File: config.mk
export PLATFORM = asap7
export DESIGN_NAME = sprite_frame_scheduler
export DESIGN_NICKNAME = d
export VERILOG_FILES = /design/src/rtl/sprite_frame_scheduler.sv
export SDC_FILE = /design/constraint.sdc
export NUM_CORES = 1
export LEC_CHECK = 0
export ABC_CLOCK_PERIOD_IN_PS = 260
export BUFFER_PORTS_ARGS = -buffer_cell BUFx2_ASAP7_75t_R
export CORE_MARGIN = 1.5
export CORE_UTILIZATION = 40
export CORNER = BC
export CTS_CLUSTER_SIZE = 10
export DETAILED_ROUTE_END_ITERATION = 10
export GPL_ROUTABILITY_DRIVEN = 0
export GPL_TIMING_DRIVEN = 0
export HOLD_SLACK_MARGIN = 12.0
export SLEW_MARGIN = 20
export SYNTH_ARGS = -nofsm -noshare
export SYNTH_HDL_FRONTEND = slang
export SYNTH_SLANG_ARGS = --single-unit
File: constraint.sdc
# times in ps, capacitances in fF
create_clock -name clock_162 -period 260 [get_ports clock_162]
set_input_delay 26 -clock clock_162 [delete_from_list [all_inputs] [get_ports clock_162]]
set_output_delay 26 -clock clock_162 [all_outputs]
set_load 5 [all_outputs]
File: src/rtl/sprite_frame_scheduler.sv
// sprite_frame_scheduler
//
// Purpose:
//   Sequences sprite-position updates from the physics engine into the
//   VGA_driver's sprite_row/sprite_col inputs. Position writes land in a
//   shadow bank. The shadow bank is copied into the active bank only at
//   frame end, so a sprite never tears in the middle of a scan. A one-cycle
//   frame_tick paces the physics engine. Everything runs in the clock_162
//   domain.
//
// Parameters:
//   SPRITES  number of sprites; sets the sprite_row/sprite_col array sizes
//   IDX_W    width of upd_idx, at least clog2(SPRITES) and at least 1
//
// Ports:
//   clock_162      in   pixel clock
//   rst            in   synchronous, active-high reset
//   row, col       in   raster position from the VGA_driver timing counter
//   upd_valid      in   a position write is offered
//   upd_ready      out  scheduler accepts position writes (ACCEPT state)
//   upd_idx        in   sprite index of the write
//   upd_row        in   new sprite centre row
//   upd_col        in   new sprite centre column
//   upd_commit     in   pulse: shadow bank complete, commit at next frame end
//   sprite_row     out  active rows, packed SPRITES x 11
//   sprite_col     out  active columns, packed SPRITES x 12
//   frame_tick     out  one-cycle pulse on the cycle after every frame end
//   committed      out  one-cycle pulse when the active bank was updated
//   missed_frames  out  saturating count of frame ends with no commit pending
//
// Configuration:
//   SPRITE_POS_CLAMP_EN  when defined, writes are clamped to the visible
//                        area (row <= 1199, col <= 1599) before they enter
//                        the shadow bank. When undefined, writes are stored
//                        verbatim.

module sprite_frame_scheduler #(
    parameter int SPRITES = 2,
    parameter int IDX_W   = 1
) (
    input  logic                      clock_162,
    input  logic                      rst,
    input  logic [10:0]               row,
    input  logic [11:0]               col,
    input  logic                      upd_valid,
    output logic                      upd_ready,
    input  logic [IDX_W-1:0]          upd_idx,
    input  logic [10:0]               upd_row,
    input  logic [11:0]               upd_col,
    input  logic                      upd_commit,
    output logic [SPRITES-1:0][10:0]  sprite_row,
    output logic [SPRITES-1:0][11:0]  sprite_col,
    output logic                      frame_tick,
    output logic                      committed,
    output logic [7:0]                missed_frames
);

    typedef enum logic {
        ACCEPT,
        PENDING
    } state_t;

    state_t      r_state;
    logic [10:0] r_shadowRow [SPRITES];
    logic [11:0] r_shadowCol [SPRITES];

    logic        w_frameEnd;
    logic        w_write;
    logic [10:0] w_rowIn;
    logic [11:0] w_colIn;

    // The frame end is the last pixel of the last line; the cycle after it
    // is row 0, col 0, which is blanking, so the new bank appears there.
    assign w_frameEnd = (row == 11'd1249) && (col == 12'd2159);

    // Out-of-range indices still complete the handshake; they are simply
    // never written into the shadow bank.
    assign w_write = upd_valid && upd_ready && (32'(upd_idx) < SPRITES);

`ifdef SPRITE_POS_CLAMP_EN
    // Keep stored positions inside the visible 1600x1200 area.
    assign w_rowIn = (upd_row > 11'd1199) ? 11'd1199 : upd_row;
    assign w_colIn = (upd_col > 12'd1599) ? 12'd1599 : upd_col;
`else
    // Stored verbatim; off-screen positions are left for the driver.
    assign w_rowIn = upd_row;
    assign w_colIn = upd_col;
`endif

    // Single state machine holding the shadow bank, active bank and all
    // registered outputs. In ACCEPT the shadow bank takes writes and a frame
    // end with nothing pending counts as a missed frame. A commit request
    // moves to PENDING, where writes are blocked until the next frame end
    // copies the whole shadow bank into the active bank. A commit that lands
    // on the frame end itself still waits for the following frame end.
    // The shadow bank is never cleared by a commit, so unwritten sprites keep
    // their last position.
    always_ff @(posedge clock_162) begin
        if (rst) begin
            r_state       <= ACCEPT;
            upd_ready     <= 1'b1;
            frame_tick    <= 1'b0;
            committed     <= 1'b0;
            missed_frames <= 8'd0;
            sprite_row    <= '0;
            sprite_col    <= '0;
            for (int i = 0; i < SPRITES; i++) begin
                r_shadowRow[i] <= 11'd0;
                r_shadowCol[i] <= 12'd0;
            end
        end else begin
            frame_tick <= w_frameEnd;
            committed  <= 1'b0;
            case (r_state)
                ACCEPT: begin
                    if (w_write) begin
                        r_shadowRow[upd_idx] <= w_rowIn;
                        r_shadowCol[upd_idx] <= w_colIn;
                    end
                    if (w_frameEnd && (missed_frames != 8'hFF)) begin
                        missed_frames <= missed_frames + 8'd1;
                    end
                    if (upd_commit) begin
                        r_state   <= PENDING;
                        upd_ready <= 1'b0;
                    end
                end
                PENDING: begin
                    if (w_frameEnd) begin
                        for (int i = 0; i < SPRITES; i++) begin
                            sprite_row[i] <= r_shadowRow[i];
                            sprite_col[i] <= r_shadowCol[i];
                        end
                        committed <= 1'b1;
                        r_state   <= ACCEPT;
                        upd_ready <= 1'b1;
                    end
                end
                default: begin
                    r_state   <= ACCEPT;
                    upd_ready <= 1'b1;
                end
            endcase
        end
    end

endmodule

==> results of run 1 <==
-- worst max-delay path: stages (launching register included) --
cell and delay, ps:
DFFHQNx1 38, BUFx2 22, INVx1 15, OR5x1 29
BUFx2 29, BUFx2 39, OAI21x1 11, OA21x2 17
BUFx2 13
-- path summary, 6_finish.rpt --
| kind | endpoint | slack (ps) | cells after the start |
|---|---|---|---|
| setup / recovery | r_shadowCol[0][7] | 35 | 8 |
| hold / removal | r_shadowCol[0][5] | 14 | 4 |
| setup reg to reg | r_shadowCol[0][7] | 35 | 8 |
| hold reg to reg | sprite_row[10] | 35 | 1 |
-- area by class of cell --
type,instances,area [um^2]
tap,90,2.624
fill,806,72.30
clock buffer,13,1.618
buffer,34,2.945
clock inverter,3,0.2479
sequential,104,30.33
inverter,68,2.974
multi-input combinational,234,26.13
timing repair buffer,170,12.39
-- state kept, by name, summed over array words and instances (netlist names) --
signal and cells:
frame_tick 1, sprite_row 22, sprite_col 24, r_shadowRow 22, missed_frames 8, upd_ready 1
r_state 1, committed 1, r_shadowCol 24
-- cells by family after synthesis --
group	after synthesis	synth area share, %
flip-flops	104	48.62
buffers and inverters	102	9.490
AND/OR/NAND/NOR	79	11.92
AO/OA/AOI/OAI	155	29.97
-- stage by stage --
step | total power, mW | worst slack, ps
2_1_floorplan | 0.7322 | 59.50
3_3_place_gp | 0.7619 | 40.69
3_5_place_dp | 0.7628 | 40.43
4_1_cts | 1.126 | 37.55
5_1_grt | 1.150 | 29.31
6_report | 1.122 | 35.24
-- layer usage --
| metal | wire length (um) | vias to the layer above | track usage [%] |
|---|---|---|---|
| M1 | - | 1827 | - |
| M2 | 525 | 2360 | 14.49 |
| M3 | 664 | 202 | 13.44 |
| M4 | 91 | 76 | 2.765 |
| M5 | 70 | 0 | 2.628 |
| M6 | 0 | 0 | 0 |
| M7 | 0 | - | 0 |
-- power by group through the flow --
stage / clock network, mW / logic [mW] / registers (mW)
2_1_floorplan: 0 / 0.0634 / 0.669
4_1_cts: 0.370 / 0.109 / 0.647
3_5_place_dp: 0 / 0.0912 / 0.672
5_1_grt: 0.385 / 0.117 / 0.648
3_3_place_gp: 0 / 0.0903 / 0.672
6_report: 0.364 / 0.112 / 0.647
-- cells in the final DEF, fill, tap and decap left out, types with 3 or more instances in the layout --
| cell type | count |
|---|---|
| OA211x2 | 5 |
| BUFx2 | 196 |
| OAI22x1 | 46 |
| NOR3x1 | 3 |
| INVx1 | 68 |
| OR5x1 | 4 |
| BUFx4 | 9 |
| BUFx4f | 6 |
| OAI21x1 | 54 |
| OR3x1 | 7 |
| OR2x2 | 53 |
| OA21x2 | 48 |
| OR4x1 | 7 |
| DFFHQNx1 | 104 |
-- synthesized netlist by cell type --
cell      count  share of area [%]
AND3x2        1               0.16
AO21x1        1               0.14
AOI21x1       1               0.19
BUFx12f       1               0.42
BUFx2        26                3.0
BUFx3         2               0.28
BUFx4f        4               0.75
BUFx6f        1               0.23
DFFHQNx1    104                 49
INVx1        68                4.8
NAND2x1       1               0.14
NAND3x1       1               0.26
NOR2x1        2               0.28
NOR3x1        3               0.77
OA211x2       5               0.94
OA21x2       48                7.9
OAI21x1      54                 10
OAI22x1      46                 11
OR2x2        53                7.4
OR3x1         7               0.98
OR4x1         7                1.1
OR5x1         4               0.75
-- timing repair --
item | in CTS | in global routing
endpoints found under the hold margin | 48 | 14
hold buffers | 52 | 11
setup buffers | 0 | 0
==> results_dict.tcl, run 1 <==
set metrics [dict create \
    power_frac_comb_pct 10.0 \
    p_int_mw 0.8502 \
    start_util_pct 41.15 \
    clkSinkCount 104 \
    dp_cells 637 \
    required_ps 304 \
    p_leak_nw 49.56 \
    relSlewSlack_pct 82.89 \
    fin_util_pct 52.29 \
    critPathArrivalTime_ps 268 \
    rows 45 \
    critPathMaxFanout 10 \
    routed_via_density 6.236 \
    drive_gt1_share_pct 52.24 \
    globalRoute.totalOverflow 0 \
    hold_viol_final 0 \
    clockRootBuffer "BUFx4" \
    clock_skew_ps 2.810 \
    synth.net_count 491 \
    port-buffer-count 107 \
    setup_violations 0 \
    ys_warn_count 1 \
    vias 4465 \
    wl_per_cell_um 1.887 \
    first_pass_iters 2 \
    crit_start "r_state" \
    grt_pass1_vias 4428 \
    maxCapViolations 0 \
    core_area_um2 151.6 \
    dp_hpwl_um 1018 \
    synth.avg_cell_area_um2 0.1418 \
    worstMarginPinSlew_ps 54.76 \
    synth_cells 440 \
    grt_max_degree 17 \
    rsz0062_at_grt "false" \
    p_clk_share_pct 32.4 \
    finalInstanceArea_um2 79.26 \
    yosysSeqAreaShare_pct 48.62 \
    die_x_um 15.49 \
    power.share.sequential_pct 57.6 \
    timing.fmax_mhz 4449 \
    dieArea_um2 239.8 \
    cts_resized 0 \
    power.density_mw_per_mm2 14160 \
    numCtsBuffers 9 \
    drtAntennaViolNets 0 \
    hp-class "in2reg" \
    tritoncts "done" \
    drt_iter0_markers 70 \
    fin_nets 672 \
    swShare_pct 24.25 \
    dpl-instance-area_um2 72.80 \
    io_pins 108 \
    timing.rr.start "r_state" \
    hold_ws_ps 14.39 \
    yosysUniqueCellTypes 22 \
    cp-start-kind "flop" \
    cp-end-kind "flop" \
    n_antenna_cell 0 \
    wirelength_um 1351 \
    outcome "completed" \
    grt_pass1_wl_um 2117 \
    slew_viol_final 0 \
    clock_latency_ps 49 \
    drc 0 \
    path_clk_slew_ps 22 \
    ys_ff_latch 104 \
    min_from "upd_col[5]" \
    grt_use_total_pct 6.826 \
    die_h_um 15.49 \
    fin_cells 716 \
    timing.final.crit_period_ps 224.8 \
    finalCritPeriodShare_pct 86.44 \
    syn-cell-area_um2 62.37 \
    path_class "reg2reg" \
    power_switching_mw 0.2722 \
    totalNegativeSetupSlack_ps 0 \
    clockBufferDepth 2 \
    ir_drop_uv 3827 \
    area_growth_pct 27.07 \
    htree_levels 3 \
]
Note: power is estimated with default switching activity, not from simulation.
==> run 2, diff against run 1 <==
CELL_PAD_IN_SITES_DETAIL_PLACEMENT = 1   (was not set)
CELL_PAD_IN_SITES_GLOBAL_PLACEMENT = 2   (was not set)
CORE_UTILIZATION = 36   (was 40)
PLACE_DENSITY_LB_ADDON = 0.1   (was not set)
==> run 2 against run 1 <==
  * Register-to-register slack better by 9 ps
  * Cell count down 1.3%
  * Die area is 8.9% higher
  * Clock power up 12%
  * Global-route usage grew 0.12 points
  * Setup slack improved by 9.3 ps
  * Non-clock buffer count fell by 14
  * First-iteration DRC count grew 7.1%
  * Fmax increased by 4.3%
  * Final area fell by 0.74%
  * Via count is 0.78% lower
  * Sequential share of layout area rose by 0.28 points
  * Critical path type unchanged
  * Critical endpoint is now r_shadowCol[0][4]
  * Largest power group unchanged
  * Highest routed layer unchanged
==> results_dict.tcl, run 2 (synthesis results as in run 1) <==
set metrics [dict create \
    timing.rr.start "r_state" \
    min_from "upd_col[9]" \
    rsz0062_at_grt "false" \
    routed_via_density 6.266 \
    clkSinkCount 104 \
    port-buffer-count 107 \
    power_switching_mw 0.2672 \
    required_ps 301 \
    grt_pass1_vias 4614 \
    numCtsBuffers 9 \
    m4_length_um 102 \
    core_area_um2 170.1 \
    wl_m3_um 718 \
    clockRootBuffer "BUFx4" \
    totalNegativeSetupSlack_ps 0 \
    top_regs "r_shadowCol: 24 flops, sprite_col: 24 flops" \
    die_h_um 16.16 \
    wl_per_cell_um 2.055 \
    r2r_end "r_shadowCol[0][4]" \
    cp-end-kind "flop" \
    p_clk_share_pct 35.1 \
    crit_start "r_state" \
    start_util_pct 36.68 \
    wirelength_um 1453 \
    die_x_um 16.16 \
    worstMarginPinSlew_ps 54.88 \
    maxCapViolations 0 \
    finalWorstSetupSlack_ps 44.55 \
    clockBufferDepth 2 \
    finalCritPeriodShare_pct 82.87 \
    grt_use_total_pct 6.949 \
    final_common_cell "BUFx2" \
    drive_gt1_share_pct 51.06 \
    globalRoute.totalOverflow 0 \
    drt_iter0_markers 75 \
    n_antenna_cell 0 \
    reg2reg_setup_slack_ps 45 \
    hold_viol_final 0 \
    power.share.sequential_pct 55.6 \
    setup_violations 0 \
    power.density_mw_per_mm2 14770 \
    slew_viol_final 0 \
    ir_drop_uv 3251 \
    finalInstanceArea_um2 78.67 \
    dpl-instance-area_um2 72.97 \
    p_int_mw 0.8950 \
    outcome "completed" \
    r2r_cells 7 \
    power_frac_comb_pct 9.2 \
    p_leak_nw 49.24 \
    tritoncts "done" \
    drc 0 \
    critPathMaxFanout 10 \
    rows 48 \
    timing.fmax_mhz 4641 \
    hold_ws_ps 14.69 \
    drtAntennaViolNets 0 \
    hp-class "in2reg" \
    regArea_um2 30.33 \
    relSlewSlack_pct 82.85 \
    path_class "reg2reg" \
    multi_input_area_um2 26.13 \
    io_pins 108 \
    swShare_pct 22.99 \
    wl_m2_um 564 \
    grt_max_degree 16 \
    final_cell_mix "BUFx2 (183), DFFHQNx1 (104), INVx1 (68)" \
    area_growth_pct 26.13 \
    critPathArrivalTime_ps 257 \
    fin_nets 658 \
    vias 4430 \
    clock_latency_ps 49 \
    grt_pass1_wl_um 2334 \
    fillers 1113 \
    timing.final.crit_period_ps 215.4 \
    dp_hpwl_um 1101 \
    cp-endpoint "r_shadowCol[0][4]" \
    path_clk_slew_ps 22 \
    dieArea_um2 261.2 \
    first_pass_iters 4 \
    clock_skew_ps 3.095 \
    cp-start-kind "flop" \
    pre_cts_slack_ps 37.22 \
    htree_levels 3 \
    cts_resized 0 \
]
run 2: metrics by stage:
step,utilization [%],power [mW],cells
after global routing,46.26,1.193,707
after CTS,46.26,1.170,707
final,46.26,1.162,707
after global placement,42.91,0.7624,643
after floorplan,-,0.7322,440
after detailed placement,42.91,0.7635,643
run 2: how the worst min path moves through the flow:
stage	depth (start not counted)	slack (ps)	endpoint
finish	4	15	r_shadowCol[0][9]
global route	4	12	r_shadowCol[1][11]
CTS	4	13	r_shadowCol[0][9]
detailed placement	1	38	sprite_col[10]
global placement	1	37	sprite_col[10]
floorplan	1	32	r_shadowCol[0][0]
run 2: layer usage:
| metal | vias up | part of all wire [%] | global-route usage, % |
|---|---|---|---|
| M1 | 1798 | - | - |
| M2 | 2372 | 39 | 14.25 |
| M3 | 191 | 49 | 14.31 |
| M4 | 69 | 7.0 | 2.619 |
| M5 | 0 | 4.6 | 2.648 |
| M6 | 0 | 0 | 0 |
| M7 | - | 0 | 0 |
run 2: final cells by class:
class	count	share of cell area (%)
inverters	68	3.781
repair buffers	156	14.46
flip-flops and latches	104	38.55
multi-input cells	234	33.21
well taps	96	3.558
plain buffers	34	3.744
clock buffers	15	2.706
run 2: power groups by stage:
stage / Combinational, mW / Clock (mW) / Sequential (mW)
floorplan: 0.0634 / 0 / 0.669
global placement: 0.0909 / 0 / 0.671
detailed placement: 0.0919 / 0 / 0.672
CTS: 0.108 / 0.414 / 0.647
global route: 0.113 / 0.432 / 0.648
finish: 0.107 / 0.408 / 0.647
run 2: worst max-delay path, stage by stage, from the launching register on:
cell	delay, ps
DFFHQNx1	39
BUFx2	22
INVx1	15
OR5x1	29
BUFx2	30
BUFx2	39
OAI21x1	11
OA21x2	17
run 2: timing repair:
action | CTS | global route
setup buffers | 0 | 0
hold endpoints to repair | 48 | 0
hold buffers | 49 | 0
==> run 3, diff against run 2 <==
ABC_CLOCK_PERIOD_IN_PS = 205   (was 260)
clock period = 205 ps   (was 260 ps; I/O delays follow)
==> run 3 against run 2 <==
  * Fmax is 9.2% higher
  * Hold slack worse by 1.4 ps
  * Global-route usage is 0.17 points higher
  * Via count is 2.6% higher
  * Routed wire length is 2.9% higher
  * Cell count is 3.3% higher
  * Clock skew is 0.16 ps higher
  * Sequential cell count stayed put
  * Power is 28% higher
  * First-iteration DRC count is 6.7% higher
  * Clock-buffer cell count stayed put
  * Largest cell class unchanged
  * Highest routed layer unchanged
==> results_dict.tcl, run 3 (synthesis results as in run 1) <==
set metrics [dict create \
    dp_hpwl_um 1101 \
    power_frac_comb_pct 9.9 \
    setup_violations 0 \
    power.share.sequential_pct 55.2 \
    drive_gt1_share_pct 52.84 \
    start_util_pct 36.68 \
    globalRoute.totalOverflow 0 \
    fin_nets 681 \
    min_from "col[9]" \
    clock_latency_ps 49 \
    wirelength_um 1495 \
    finalCritPeriodShare_pct 96.26 \
    rsz0062_at_grt "false" \
    cp-end-kind "flop" \
    m4_length_um 104 \
    final_cell_mix "BUFx2 (200), DFFHQNx1 (104), INVx1 (68)" \
    n_antenna_cell 0 \
    rows 48 \
    grt_pass1_wl_um 2386 \
    io_pins 108 \
    drt_iter0_markers 80 \
    final_common_cell "BUFx2" \
    grt_pass1_vias 4726 \
    tritoncts "done" \
    cp-start-kind "flop" \
    hold_ws_ps 13.26 \
    p_clk_share_pct 34.9 \
    power.density_mw_per_mm2 18450 \
    routed_via_density 6.227 \
    p_leak_nw 50.66 \
    fin_cells 730 \
    die_h_um 16.16 \
    clock_skew_ps 3.251 \
    dpl-instance-area_um2 72.97 \
    worstMarginPinSlew_ps 50.56 \
    critPathMaxFanout 10 \
    slew_viol_final 0 \
    grt_max_degree 16 \
    fillers 1125 \
    clkSinkCount 104 \
    top_regs "r_shadowCol: 24 flops, sprite_col: 24 flops" \
    outcome "completed" \
    area_growth_pct 29.10 \
    die_x_um 16.16 \
    p_int_mw 1.143 \
    wl_m3_um 746 \
    regArea_um2 30.33 \
    numCtsBuffers 9 \
    hp-class "in2reg" \
    core_area_um2 170.1 \
    finalWorstSetupSlack_ps 7.668 \
    path_class "reg2reg" \
    clockRootBuffer "BUFx4" \
    timing.final.crit_period_ps 197.3 \
    maxCapViolations 0 \
    vias 4546 \
    grt_use_total_pct 7.119 \
    pre_cts_slack_ps -12.28 \
    required_ps 246 \
    power_mw 1.486 \
    critPathArrivalTime_ps 239 \
    dieArea_um2 261.2 \
    power_switching_mw 0.3428 \
    finalInstanceArea_um2 80.53 \
    swShare_pct 23.08 \
    timing.fmax_mhz 5068 \
    crit_start "r_state" \
    port-buffer-count 107 \
    clockBufferDepth 2 \
    wl_per_cell_um 2.048 \
    drc 0 \
    ir_drop_uv 4128 \
    htree_levels 3 \
    first_pass_iters 3 \
    relSlewSlack_pct 84.20 \
    wl_m2_um 580 \
    drtAntennaViolNets 0 \
    multi_input_area_um2 26.13 \
    timing.rr.start "r_state" \
    dp_cells 643 \
    path_clk_slew_ps 22 \
    fin_util_pct 47.35 \
    hold_viol_final 0 \
    totalNegativeSetupSlack_ps 0 \
]
## run 3: cell count changes in the layout (fill, tap and decap cells not counted), sizes merged
| cell | previous run | this run |
|---|---|---|
| BUF | 205 | 228 |
## run 3: final cells by class
| cell class | count | area share (%) |
|---|---|---|
| multi-input cells | 234 | 32.45 |
| repair buffers | 179 | 16.20 |
| flip-flops and latches | 104 | 37.66 |
| plain buffers | 34 | 3.875 |
| inverters | 68 | 3.694 |
| clock buffers | 15 | 2.643 |
| well taps | 96 | 3.476 |
## run 3: worst paths after layout
kind / depth (start not counted) / to / slack, ps
worst max-delay path: 7 / r_shadowCol[0][7] / 8
worst max register to register: 7 / r_shadowCol[0][7] / 8
worst min register to register: 1 / sprite_row[2] / 35
worst min-delay path: 4 / frame_tick / 13
## run 3: routing by layer
metal  share of wire [%]  global-route usage, %
M2                    39                  14.38
M3                    50                  14.96
M4                   7.0                  2.708
M5                   4.3                  2.525
M6                     0                      0
M7                     0                      0
## run 3: power groups by stage
stage | logic, mW | clock network [mW] | registers (mW)
floorplan | 0.0804 | 0 | 0.848
global placement | 0.115 | 0 | 0.852
detailed placement | 0.117 | 0 | 0.852
CTS | 0.147 | 0.525 | 0.821
global route | 0.154 | 0.548 | 0.822
finish | 0.147 | 0.518 | 0.820
## run 3: what timing repair did
| action | 4_1_cts | 5_1_grt |
|---|---|---|
| setup buffers | 0 | 0 |
| hold buffers | 72 | 0 |
| setup endpoints to repair | 34 | 32 |
| hold endpoints to repair | 48 | 0 |
| resized for setup | 6 | 3 |
## run 3: worst max-delay path, stage by stage, from the launching register on
cell	delay [ps]
DFFHQNx1	39
BUFx2	22
INVx1	15
OR5x1	29
BUFx3	25
BUFx4f	26
OAI21x1	9
OA21x2	17
